--- config.mk ---
export PLATFORM = ihp-sg13g2
export DESIGN_NAME = led_matrix_scan_driver
export DESIGN_NICKNAME = d
export VERILOG_FILES = /design/src/rtl/led_matrix_scan_driver.sv
export SDC_FILE = /design/constraint.sdc
export NUM_CORES = 1
export LEC_CHECK = 0
export BUFFER_PORTS_ARGS = -buffer_cell sg13g2_buf_2
export CORE_ASPECT_RATIO = 1.4
export CORE_MARGIN = 25
export CORE_UTILIZATION = 64
export CTS_CLUSTER_SIZE = 8
export DETAILED_ROUTE_END_ITERATION = 12
export PLACE_DENSITY = 0.85
export SYNTH_ARGS = -nofsm -noshare
export SYNTH_HDL_FRONTEND = slang
export SYNTH_SLANG_ARGS = --single-unit
--- constraint.sdc ---
create_clock -name clk -period 3.02 [get_ports clk]
set_input_delay 0.302 -clock clk [delete_from_list [all_inputs] [get_ports clk]]
set_output_delay 0.302 -clock clk [all_outputs]
set_load 0.01 [all_outputs]
--- src/rtl/led_matrix_scan_driver.sv ---
// Serial-loaded, double-buffered LED matrix column scanner with blanking.
// Define LED_MATRIX_PWM_EN to add the 4-bit brightness input and row PWM gating.

module led_matrix_sync (
  input  logic clk,
  input  logic rst_n,
  input  logic pin,
  output logic lvl,
  output logic rise
);
  logic [2:0] sr;

  always_ff @(posedge clk) begin
    if (!rst_n) sr <= '0;
    else        sr <= {sr[1:0], pin};
  end

  assign lvl  = sr[1];
  assign rise = sr[1] & ~sr[2];
endmodule

module led_matrix_scan_driver #(
  parameter int ROWS         = 8,
  parameter int COLS         = 8,
  parameter int DWELL_BITS   = 5,
  parameter int BLANK_CYCLES = 2
) (
  input  logic            clk,
  input  logic            rst_n,
  input  logic            din,
  input  logic            dclk,
  input  logic            strobe,
  input  logic            en,
`ifdef LED_MATRIX_PWM_EN
  input  logic [3:0]      brightness,
`endif
  output logic [ROWS-1:0] row_out,
  output logic [COLS-1:0] col_sel,
  output logic            frame_start
);
  localparam int N  = ROWS * COLS;
  localparam int CW = $clog2(COLS);
  localparam logic [CW-1:0]         COL_LAST = CW'(COLS - 1);
  localparam logic [DWELL_BITS-1:0] BLANK_W  = DWELL_BITS'(BLANK_CYCLES);

  // pin index: 0 = din, 1 = dclk, 2 = strobe
  logic [2:0] pin_raw, pin_lvl, pin_rise;
  assign pin_raw = {strobe, dclk, din};

  for (genvar i = 0; i < 3; i++) begin : g_sync
    led_matrix_sync u_sync (
      .clk  (clk),
      .rst_n(rst_n),
      .pin  (pin_raw[i]),
      .lvl  (pin_lvl[i]),
      .rise (pin_rise[i])
    );
  end

  logic din_s, shift, stb;
  logic unused_sync;
  assign din_s       = pin_lvl[0];
  assign shift       = pin_rise[1];
  assign stb         = pin_rise[2];
  assign unused_sync = ^{pin_rise[0], pin_lvl[2:1]};

  logic [N-1:0]          chain, staging, vbuf, disp;
  logic                  pending, en_q, wrap_q;
  logic [DWELL_BITS-1:0] dwell;
  logic [CW-1:0]         col;
  logic                  wrap, resume, commit, drive, lit;
  logic [ROWS-1:0]       col_rows;

  // Resuming from en=0 is a commit point too; the display path reads staging
  // on that cycle so column 0 never shows the stale buffer.
  always_comb begin
    wrap     = en && (&dwell) && (col == COL_LAST);
    resume   = en && !en_q;
    commit   = pending && (wrap || resume);
    disp     = (resume && pending) ? staging : vbuf;
    drive    = en && (dwell >= BLANK_W);
    col_rows = disp[int'(col) * ROWS +: ROWS];
    lit      = drive;
`ifdef LED_MATRIX_PWM_EN
    lit      = drive && (dwell[DWELL_BITS-1 -: 4] < brightness);
`endif
  end

  always_ff @(posedge clk) begin
    if (!rst_n) begin
      chain       <= '0;
      staging     <= '0;
      vbuf        <= '0;
      pending     <= 1'b0;
      en_q        <= 1'b0;
      wrap_q      <= 1'b0;
      dwell       <= '0;
      col         <= '0;
      row_out     <= '0;
      col_sel     <= '0;
      frame_start <= 1'b0;
    end else begin
      if (shift) chain <= {chain[N-2:0], din_s};
      // staging takes the pre-shift chain when both edges coincide
      if (stb) staging <= chain;
      if (commit) vbuf <= staging;
      if (stb)         pending <= 1'b1;
      else if (commit) pending <= 1'b0;

      en_q   <= en;
      wrap_q <= wrap;

      if (!en) begin
        dwell <= '0;
        col   <= '0;
      end else begin
        dwell <= dwell + 1'b1;
        if (&dwell) col <= (col == COL_LAST) ? '0 : col + 1'b1;
      end

      col_sel     <= drive ? (COLS'(1) << col) : '0;
      row_out     <= lit ? col_rows : '0;
      frame_start <= en && wrap_q;
    end
  end
endmodule

==> results of run 1 <==
per-layer routing:
layer	wire, um	GRT usage (%)
Metal4	986	0
Metal3	11400	10.9
Metal5	0	0
Metal2	17400	22.7
synthesized netlist by cell type, types with 2 or more instances:
cell type  number
or4_1           2
nand2_1        10
a221oi_1        4
and2_1        216
nand2b_1        5
buf_1          48
inv_1           9
nor2_1         24
mux4_1         24
a21oi_1        11
mux2_2          4
a22oi_1         2
nor4_1          4
nor3_1         10
buf_2           5
mux2_1        196
buf_4           2
xnor2_1         5
xor2_1          2
buf_16          7
nor2b_1         2
o21ai_1        15
dfrbpq_1      228
how the worst max path moves through the flow:
stage | startpoint | to | slack (ns) | depth (start not counted)
floorplan | dwell[0] | vbuf[3] | 1.77 | 7
global placement | col[0] | row_out[4] | 1.20 | 7
detailed placement | col[0] | row_out[7] | 1.15 | 7
CTS | col[0] | row_out[7] | 1.14 | 7
global route | dwell[1] | vbuf[7] | 1.05 | 8
finish | col[0] | row_out[7] | 1.11 | 7
state kept, by name (all words and copies together), names as in the netlist:
name              flops
chain                64
col                   3
col_sel               8
dwell                 5
en_q                  1
frame_start           1
g_sync.u_sync.sr      8
pending               1
row_out               8
staging              64
vbuf                 64
wrap_q                1
where the power goes:
group	switching, uW	internal (uW)	total [uW]
sequential	2.32	4100	4100
clock	867	1760	2620
combinational	86.4	47.1	134
area by class of cell:
class                   instances  area share [%]
flip-flops and latches        228            48.9
multi-input cells             542            32.7
clock buffers                  41            7.29
tie cells                     228            7.25
repair buffers                106            3.56
inverters                       9           0.215
clock inverters                 1          0.0477
stage by stage:
step	power [uW]	util [%]	worst slack, ns
after floorplan	4240	-	1.77
after global placement	4260	70.6	1.20
after detailed placement	4260	70.6	1.15
after CTS	6870	76.2	1.14
after global routing	7010	76.2	1.05
final	6860	76.2	1.11
cell families (layout without fill, tap and decap cells):
group | Yosys count | in the layout | share of synthesized area (%)
compound gates | 33 | 33 | 1.70
xor+xnor | 7 | 7 | 0.522
buf+inv | 72 | 157 | 4.18
flops | 228 | 228 | 57.4
mux | 224 | 224 | 23.4
other cells | 1 | 228 | 0.0373
simple gates | 278 | 278 | 12.8
==> flow_summary.toml, run 1 <==
[grt]
grt_use_total_pct = 8.05
antenna_found_initial = 0
grt_start_max_net_pins = 9
grt_pass1_vias = 6738
globalRouteOverflowTotal = 0
grt_pass1_wl_mm = 47.1

[synthesis]
synth.largest_area_cell = "dfrbpq_1"
ys_warn_count = 1
synthTopCellsByArea = "dfrbpq_1 57%, mux2_1 18%, and2_1 10%"
synth-main-ff-cell = "dfrbpq_1"
ys_seq_area_share_pct = 57.4
syn-instance-count = 843
synth-seq-cells = 228
synth_cell_types = 31
syn_avg_cell_area_um2 = 23.1
mappedNetlistArea_mm2 = 0.0195
synth_top_area_share_pct = 57.4

[final_layout]
ff_latch_area_mm2 = 0.0112
drive_above_1_share_pct = 6.23
multiInputGateArea_mm2 = 0.00747
stdcell_count = 1155
area_growth_pct = 17.3
mostFrequentLayoutCells = "228 x dfrbpq_1, 228 x tiehi, 216 x and2_1"
fillers = 1145
fin_area_mm2 = 0.0228
antenna-diode-count = 0
final_nets = 1159

[setup_path]
cpLargestDelayFamily = "buffers and inverters"
worst_path_most_repeated_cell = "buf_1"
crit_chain = "buf_1 > buf_1 > buf_1 > buf_1 > mux4_1 > mux4_1 > and2_1"
start_kind = "flop"
path_buf_inv = 4
crit_path_max_incr_delay_ns = 0.32
critPathMaxFanout = 8
rr_worst_depth = 7
reg2reg_slack_ns = 1.11
cp-end-kind = "flop"
worstPathArrival_ns = 2.08
cp.required_ns = 3.19
crit_type = "flop to flop"
r2r_start = "col[0]"
r2r-end = "row_out[7]"
slowest_stage = "buf_1"

[routing]
wl_per_cell_um = 25.8
via_per_inst = 5.60
antenna_left = 0
vias = 6469
drt-initial-drc-count = 293
first_pass_iters = 4
wirelength_mm = 29.8
drc = 0

[placed_design]
place.gp.congestion = 0.512
postPlaceCellArea_mm2 = 0.0212
io_buffers = 22
dpl.hpwl_mm = 22.4
place_inst = 1113

[timing]
period_minus_slack_ns = 1.91
period_share_pct = 63.2
holdWs_ns = 0.167
max_slew.worst_pin.slew_ns = 0.371
timing.fmax_mhz = 524
setup_tns_ns = 0
setup_viol = 0
relSlewSlack_pct = 85.2
slew_viol_final = 0
worst_clock_skew_ns = 0.00808
hold_viol_final = 0
drv_fanout = 0
rsz0062_at_grt = "false"

[clock_network]
clockBufferDepth = 3
htree_levels = 3
clk_latency_ns = 0.29
cts_tree = "done"
cts.sinks = 228
clk_pin_slew_ns = 0.02
cts-resized-gates = 0
ctsHoldBuffers = 0
root_buffer = "buf_8"
cts_buffers = 38
postCtsSetupBuffers = 0

[floorplan]
start_util_pct = 64.9
die_y_um = 256
ios = 23
rows = 54
core_mm2 = 0.0300
fp.dieArea_mm2 = 0.0506
chipWidth_um = 197
tapCellCount = 0

[min_path]
min_delay_worst_endpoint = "g_sync[0].u_sync.sr[0]"
hold_depth = 2
holdCritPathClass = "input port to flop"
hp-start = "din"

[flow_run]
maxCapViolCount = 0

[pwr]
ir_drop_uv = 3380
p_leak_uw = 0.609
power_density_mw_per_mm2 = 300

[status]
outcome = "finished, final reports clean"
Note: power is estimated with default switching activity, not from simulation.
==> run 2: changes to the inputs <==
- CORE_UTILIZATION: 64 -> 55
- PLACE_DENSITY: 0.85 -> 0.78
- clock period: 3.02 -> 1.7 ns (I/O delays scaled with it)
==> flow_summary.toml, run 2 (synthesis gave the netlist of run 1 again) <==
[routing]
via_per_inst = 5.46
antenna_left = 0
first_pass_iters = 4
drc = 0
drt-initial-drc-count = 354
vias = 6324
wl_per_cell_um = 24.9
wirelength_mm = 28.9

[clock_network]
postCtsSetupBuffers = 0
clk_latency_ns = 0.29
cts_tree = "done"
ctsHoldBuffers = 0
cts_buffers = 38
htree_levels = 3
clk_pin_slew_ns = 0.02
root_buffer = "buf_8"
cts.sinks = 228
clockBufferDepth = 3
cts-resized-gates = 0

[floorplan]
die_y_um = 273
fp.dieArea_mm2 = 0.0570
start_util_pct = 56.0
rows = 58
ios = 23
chipWidth_um = 209
tapCellCount = 0
core_mm2 = 0.0347

[placed_design]
dpl.hpwl_mm = 22.0
io_buffers = 22
pre_cts_slack_ns = 0.147
place_inst = 1116
place.gp.congestion = 0.509

[grt]
grt_use_total_pct = 6.78
grt_pass1_wl_mm = 45.4
grt_start_max_net_pins = 9
grt_pass1_vias = 6522
antenna_found_initial = 0
globalRouteOverflowTotal = 0

[timing]
timing.fmax_mhz = 635
slew_viol_final = 0
layout_setup_ws_ns = 0.125
max_slew.worst_pin.slew_ns = 0.407
setup_tns_ns = 0
setup_viol = 0
holdWs_ns = 0.0369
hold_viol_final = 0
period_share_pct = 92.6
period_minus_slack_ns = 1.57
drv_fanout = 0
relSlewSlack_pct = 83.8
worst_clock_skew_ns = 0.00877
rsz0062_at_grt = "false"

[setup_path]
slowest_stage = "a21o_2"
crit_chain = "and4_2 > nand4_1 > a21o_2 > buf_4 > buf_1 > mux2_1 > and2_1"
crit_path_max_incr_delay_ns = 0.27
critPathMaxFanout = 8
start_kind = "flop"
cp.required_ns = 1.87
reg2reg_slack_ns = 0.13
r2r_start = "dwell[0]"
worstPathArrival_ns = 1.74
crit_type = "flop to flop"
cp-end-kind = "flop"
setup.worst_path.start = "dwell[0]"

[final_layout]
drive_above_1_share_pct = 7.08
stdcell_count = 1158
antenna-diode-count = 0
fillers = 1544
area_growth_pct = 17.8
final_nets = 1162
reg_top3 = "chain: 64 flops, staging: 64 flops, vbuf: 64 flops"
mostFrequentLayoutCells = "228 x dfrbpq_1, 228 x tiehi, 216 x and2_1"

[flow_run]
maxCapViolCount = 0

[pwr]
p_leak_uw = 0.894
ir_drop_uv = 5250
power_density_mw_per_mm2 = 532
power_uw = 12200

[min_path]
hp-start = "din"
holdCritPathClass = "input port to flop"

[status]
outcome = "finished, final reports clean"
==> run 2: layout make-up <==
type                    instances  area [um^2]  area share, %
clock buffers                  41         1660           7.26
inverters                       9         49.0          0.214
repair buffers                109          904           3.94
flip-flops and latches        228        11200           48.7
clock inverters                 1         10.9         0.0475
tie cells                     228         1650           7.22
multi-input cells             542         7470           32.6
==> run 2: power breakdown <==
| part | total, uW | internal (uW) | switching, uW |
|---|---|---|---|
| clock | 4670 | 3120 | 1550 |
| combinational | 240 | 89.1 | 151 |
| sequential | 7290 | 7280 | 4.31 |
| total | 12200 | 10500 | 1700 |
==> run 2: critical path: cells and delay by family (launching register included) <==
kind / cells / cell delay [ns]
AOI/OAI and AO/OA: 1 / 0.27
buffers and inverters: 2 / 0.29
DFF: 1 / 0.23
muxes: 1 / 0.17
and+or+nand+nor: 3 / 0.49
==> run 2: layer usage <==
metal	wire (um)	part of all wire [%]	global-route usage, %
Metal4	1120	3.9	0.0928
Metal3	11200	39	9.57
Metal5	3	0.010	0
Metal2	16600	57	18.5
==> run 2: final timing paths <==
kind,endpoint,cells after the start
setup reg to reg,vbuf[28],7
hold reg to reg,frame_start,1
setup / recovery,vbuf[28],7
hold / removal,g_sync[0].u_sync.sr[0],2
==> run 2: per-stage QoR <==
step / cell area, um^2 / utilization [%]
floorplan: 21100 / -
global placement: 21300 / 61.2
detailed placement: 21300 / 61.2
CTS: 22900 / 66.0
global route: 22900 / 66.0
finish: 22900 / 66.0
==> run 3: changes to the inputs <==
- MAX_ROUTING_LAYER: not set -> Metal4
==> flow_summary.toml, run 3 (synthesis gave the netlist of run 1 again) <==
[timing]
period_share_pct = 91.6
setup_viol = 0
relSlewSlack_pct = 83.4
period_minus_slack_ns = 1.56
timing.fmax_mhz = 643
max_slew.worst_pin.slew_ns = 0.416
setup_tns_ns = 0
rsz0062_at_grt = "false"
hold_viol_final = 0
worst_clock_skew_ns = 0.00850
holdWs_ns = 0.0358
drv_fanout = 0
slew_viol_final = 0

[routing]
antenna_left = 0
drt-initial-drc-count = 333
first_pass_iters = 4
wl_per_cell_um = 24.9
via_per_inst = 5.45
wirelength_mm = 28.8
drc = 0
vias = 6310

[min_path]
hp-start = "din"
min_delay_worst_endpoint = "g_sync[0].u_sync.sr[0]"
hold_depth = 2
holdCritPathClass = "input port to flop"

[setup_path]
start_kind = "flop"
slowest_stage = "a21o_2"
r2r-end = "vbuf[17]"
crit_type = "flop to flop"
rr_worst_depth = 7
crit_chain = "and4_2 > nand4_1 > a21o_2 > buf_4 > buf_2 > mux2_1 > and2_1"
critPathMaxFanout = 8
crit_path_max_incr_delay_ns = 0.26
r2r_start = "dwell[0]"
path_buf_inv = 2
cpLargestDelayFamily = "simple AND/OR/NAND/NOR gates"
cp-end-kind = "flop"
worstPathArrival_ns = 1.72
reg2reg_slack_ns = 0.14
cp.required_ns = 1.87

[pwr]
ir_drop_uv = 5240
p_leak_uw = 0.894
power_density_mw_per_mm2 = 532
power_uw = 12200

[clock_network]
htree_levels = 3
ctsHoldBuffers = 0
clockBufferDepth = 3
root_buffer = "buf_8"
cts-resized-gates = 0
cts_buffers = 38
clk_latency_ns = 0.29
cts_tree = "done"
postCtsSetupBuffers = 0
cts.sinks = 228
clk_pin_slew_ns = 0.02

[grt]
grt_pass1_wl_mm = 45.6
grt_use_total_pct = 9.41
globalRouteOverflowTotal = 0
grt_start_max_net_pins = 9
grt_pass1_vias = 6557
antenna_found_initial = 0

[floorplan]
rows = 58
start_util_pct = 56.0
core_mm2 = 0.0347
die_y_um = 273
fp.dieArea_mm2 = 0.0570
ios = 23
tapCellCount = 0
chipWidth_um = 209

[final_layout]
final_nets = 1162
antenna-diode-count = 0
reg_top3 = "chain: 64 flops, staging: 64 flops, vbuf: 64 flops"
mostFrequentLayoutCells = "228 x dfrbpq_1, 228 x tiehi, 216 x and2_1"
area_growth_pct = 17.8
drive_above_1_share_pct = 7.08
fin_util_pct = 66.0

[status]
outcome = "finished, final reports clean"

[placed_design]
dpl.hpwl_mm = 22.0
place.gp.congestion = 0.632
io_buffers = 22

[flow_run]
maxCapViolCount = 0
-- run 3: cell counts in the layout (fill, tap and decap cells not counted) --
Identical to the previous run, type by type.
-- run 3: metal layers --
layer	up-vias	GRT usage [%]	wire [um]
Metal1	3504	-	-
Metal2	2672	18.6	16700
Metal3	134	9.51	11100
Metal4	0	0.0928	974
Metal5	-	-	0
-- run 3: final cells by class --
type	count	area, um^2
Clock buffer	41	1660
Clock inverter	1	10.9
Fill cell	1544	11800
Inverter	9	49.0
Multi-Input combinational cell	542	7470
Sequential cell	228	11200
Tie cell	228	1650
Timing Repair Buffer	109	904
-- run 3: power by group --
group          total, uW  internal (uW)  switching (uW)
clock               4680           3120            1560
combinational        240           89.1             151
sequential          7290           7280            4.20
total              12200          10500            1710
-- run 3: worst reg2reg max path, delay by kind of cell (launching register included) --
kind	cells	stage delay, ns
simple gates	3	0.50
buf+inv	2	0.29
compound gates	1	0.26
flops	1	0.22
mux	1	0.17
-- run 3: worst max path at each step --
stage,start,to,slack [ns],cells after the start
final,dwell[0],vbuf[17],0.14,7
after global routing,dwell[0],vbuf[28],0.02,7
after CTS,dwell[0],vbuf[0],0.13,7
after detailed placement,dwell[0],vbuf[28],0.15,7
after global placement,dwell[0],vbuf[1],0.20,7
after floorplan,dwell[0],vbuf[3],0.45,7
-- run 3: metrics by stage --
step | setup slack (ns) | cells | instance area [um^2]
6_report | 0.144 | 1158 | 22900
5_1_grt | 0.0208 | 1158 | 22900
4_1_cts | 0.126 | 1158 | 22900
3_5_place_dp | 0.147 | 1116 | 21300
3_3_place_gp | 0.202 | 1116 | 21300
2_1_floorplan | 0.446 | 1070 | 21100
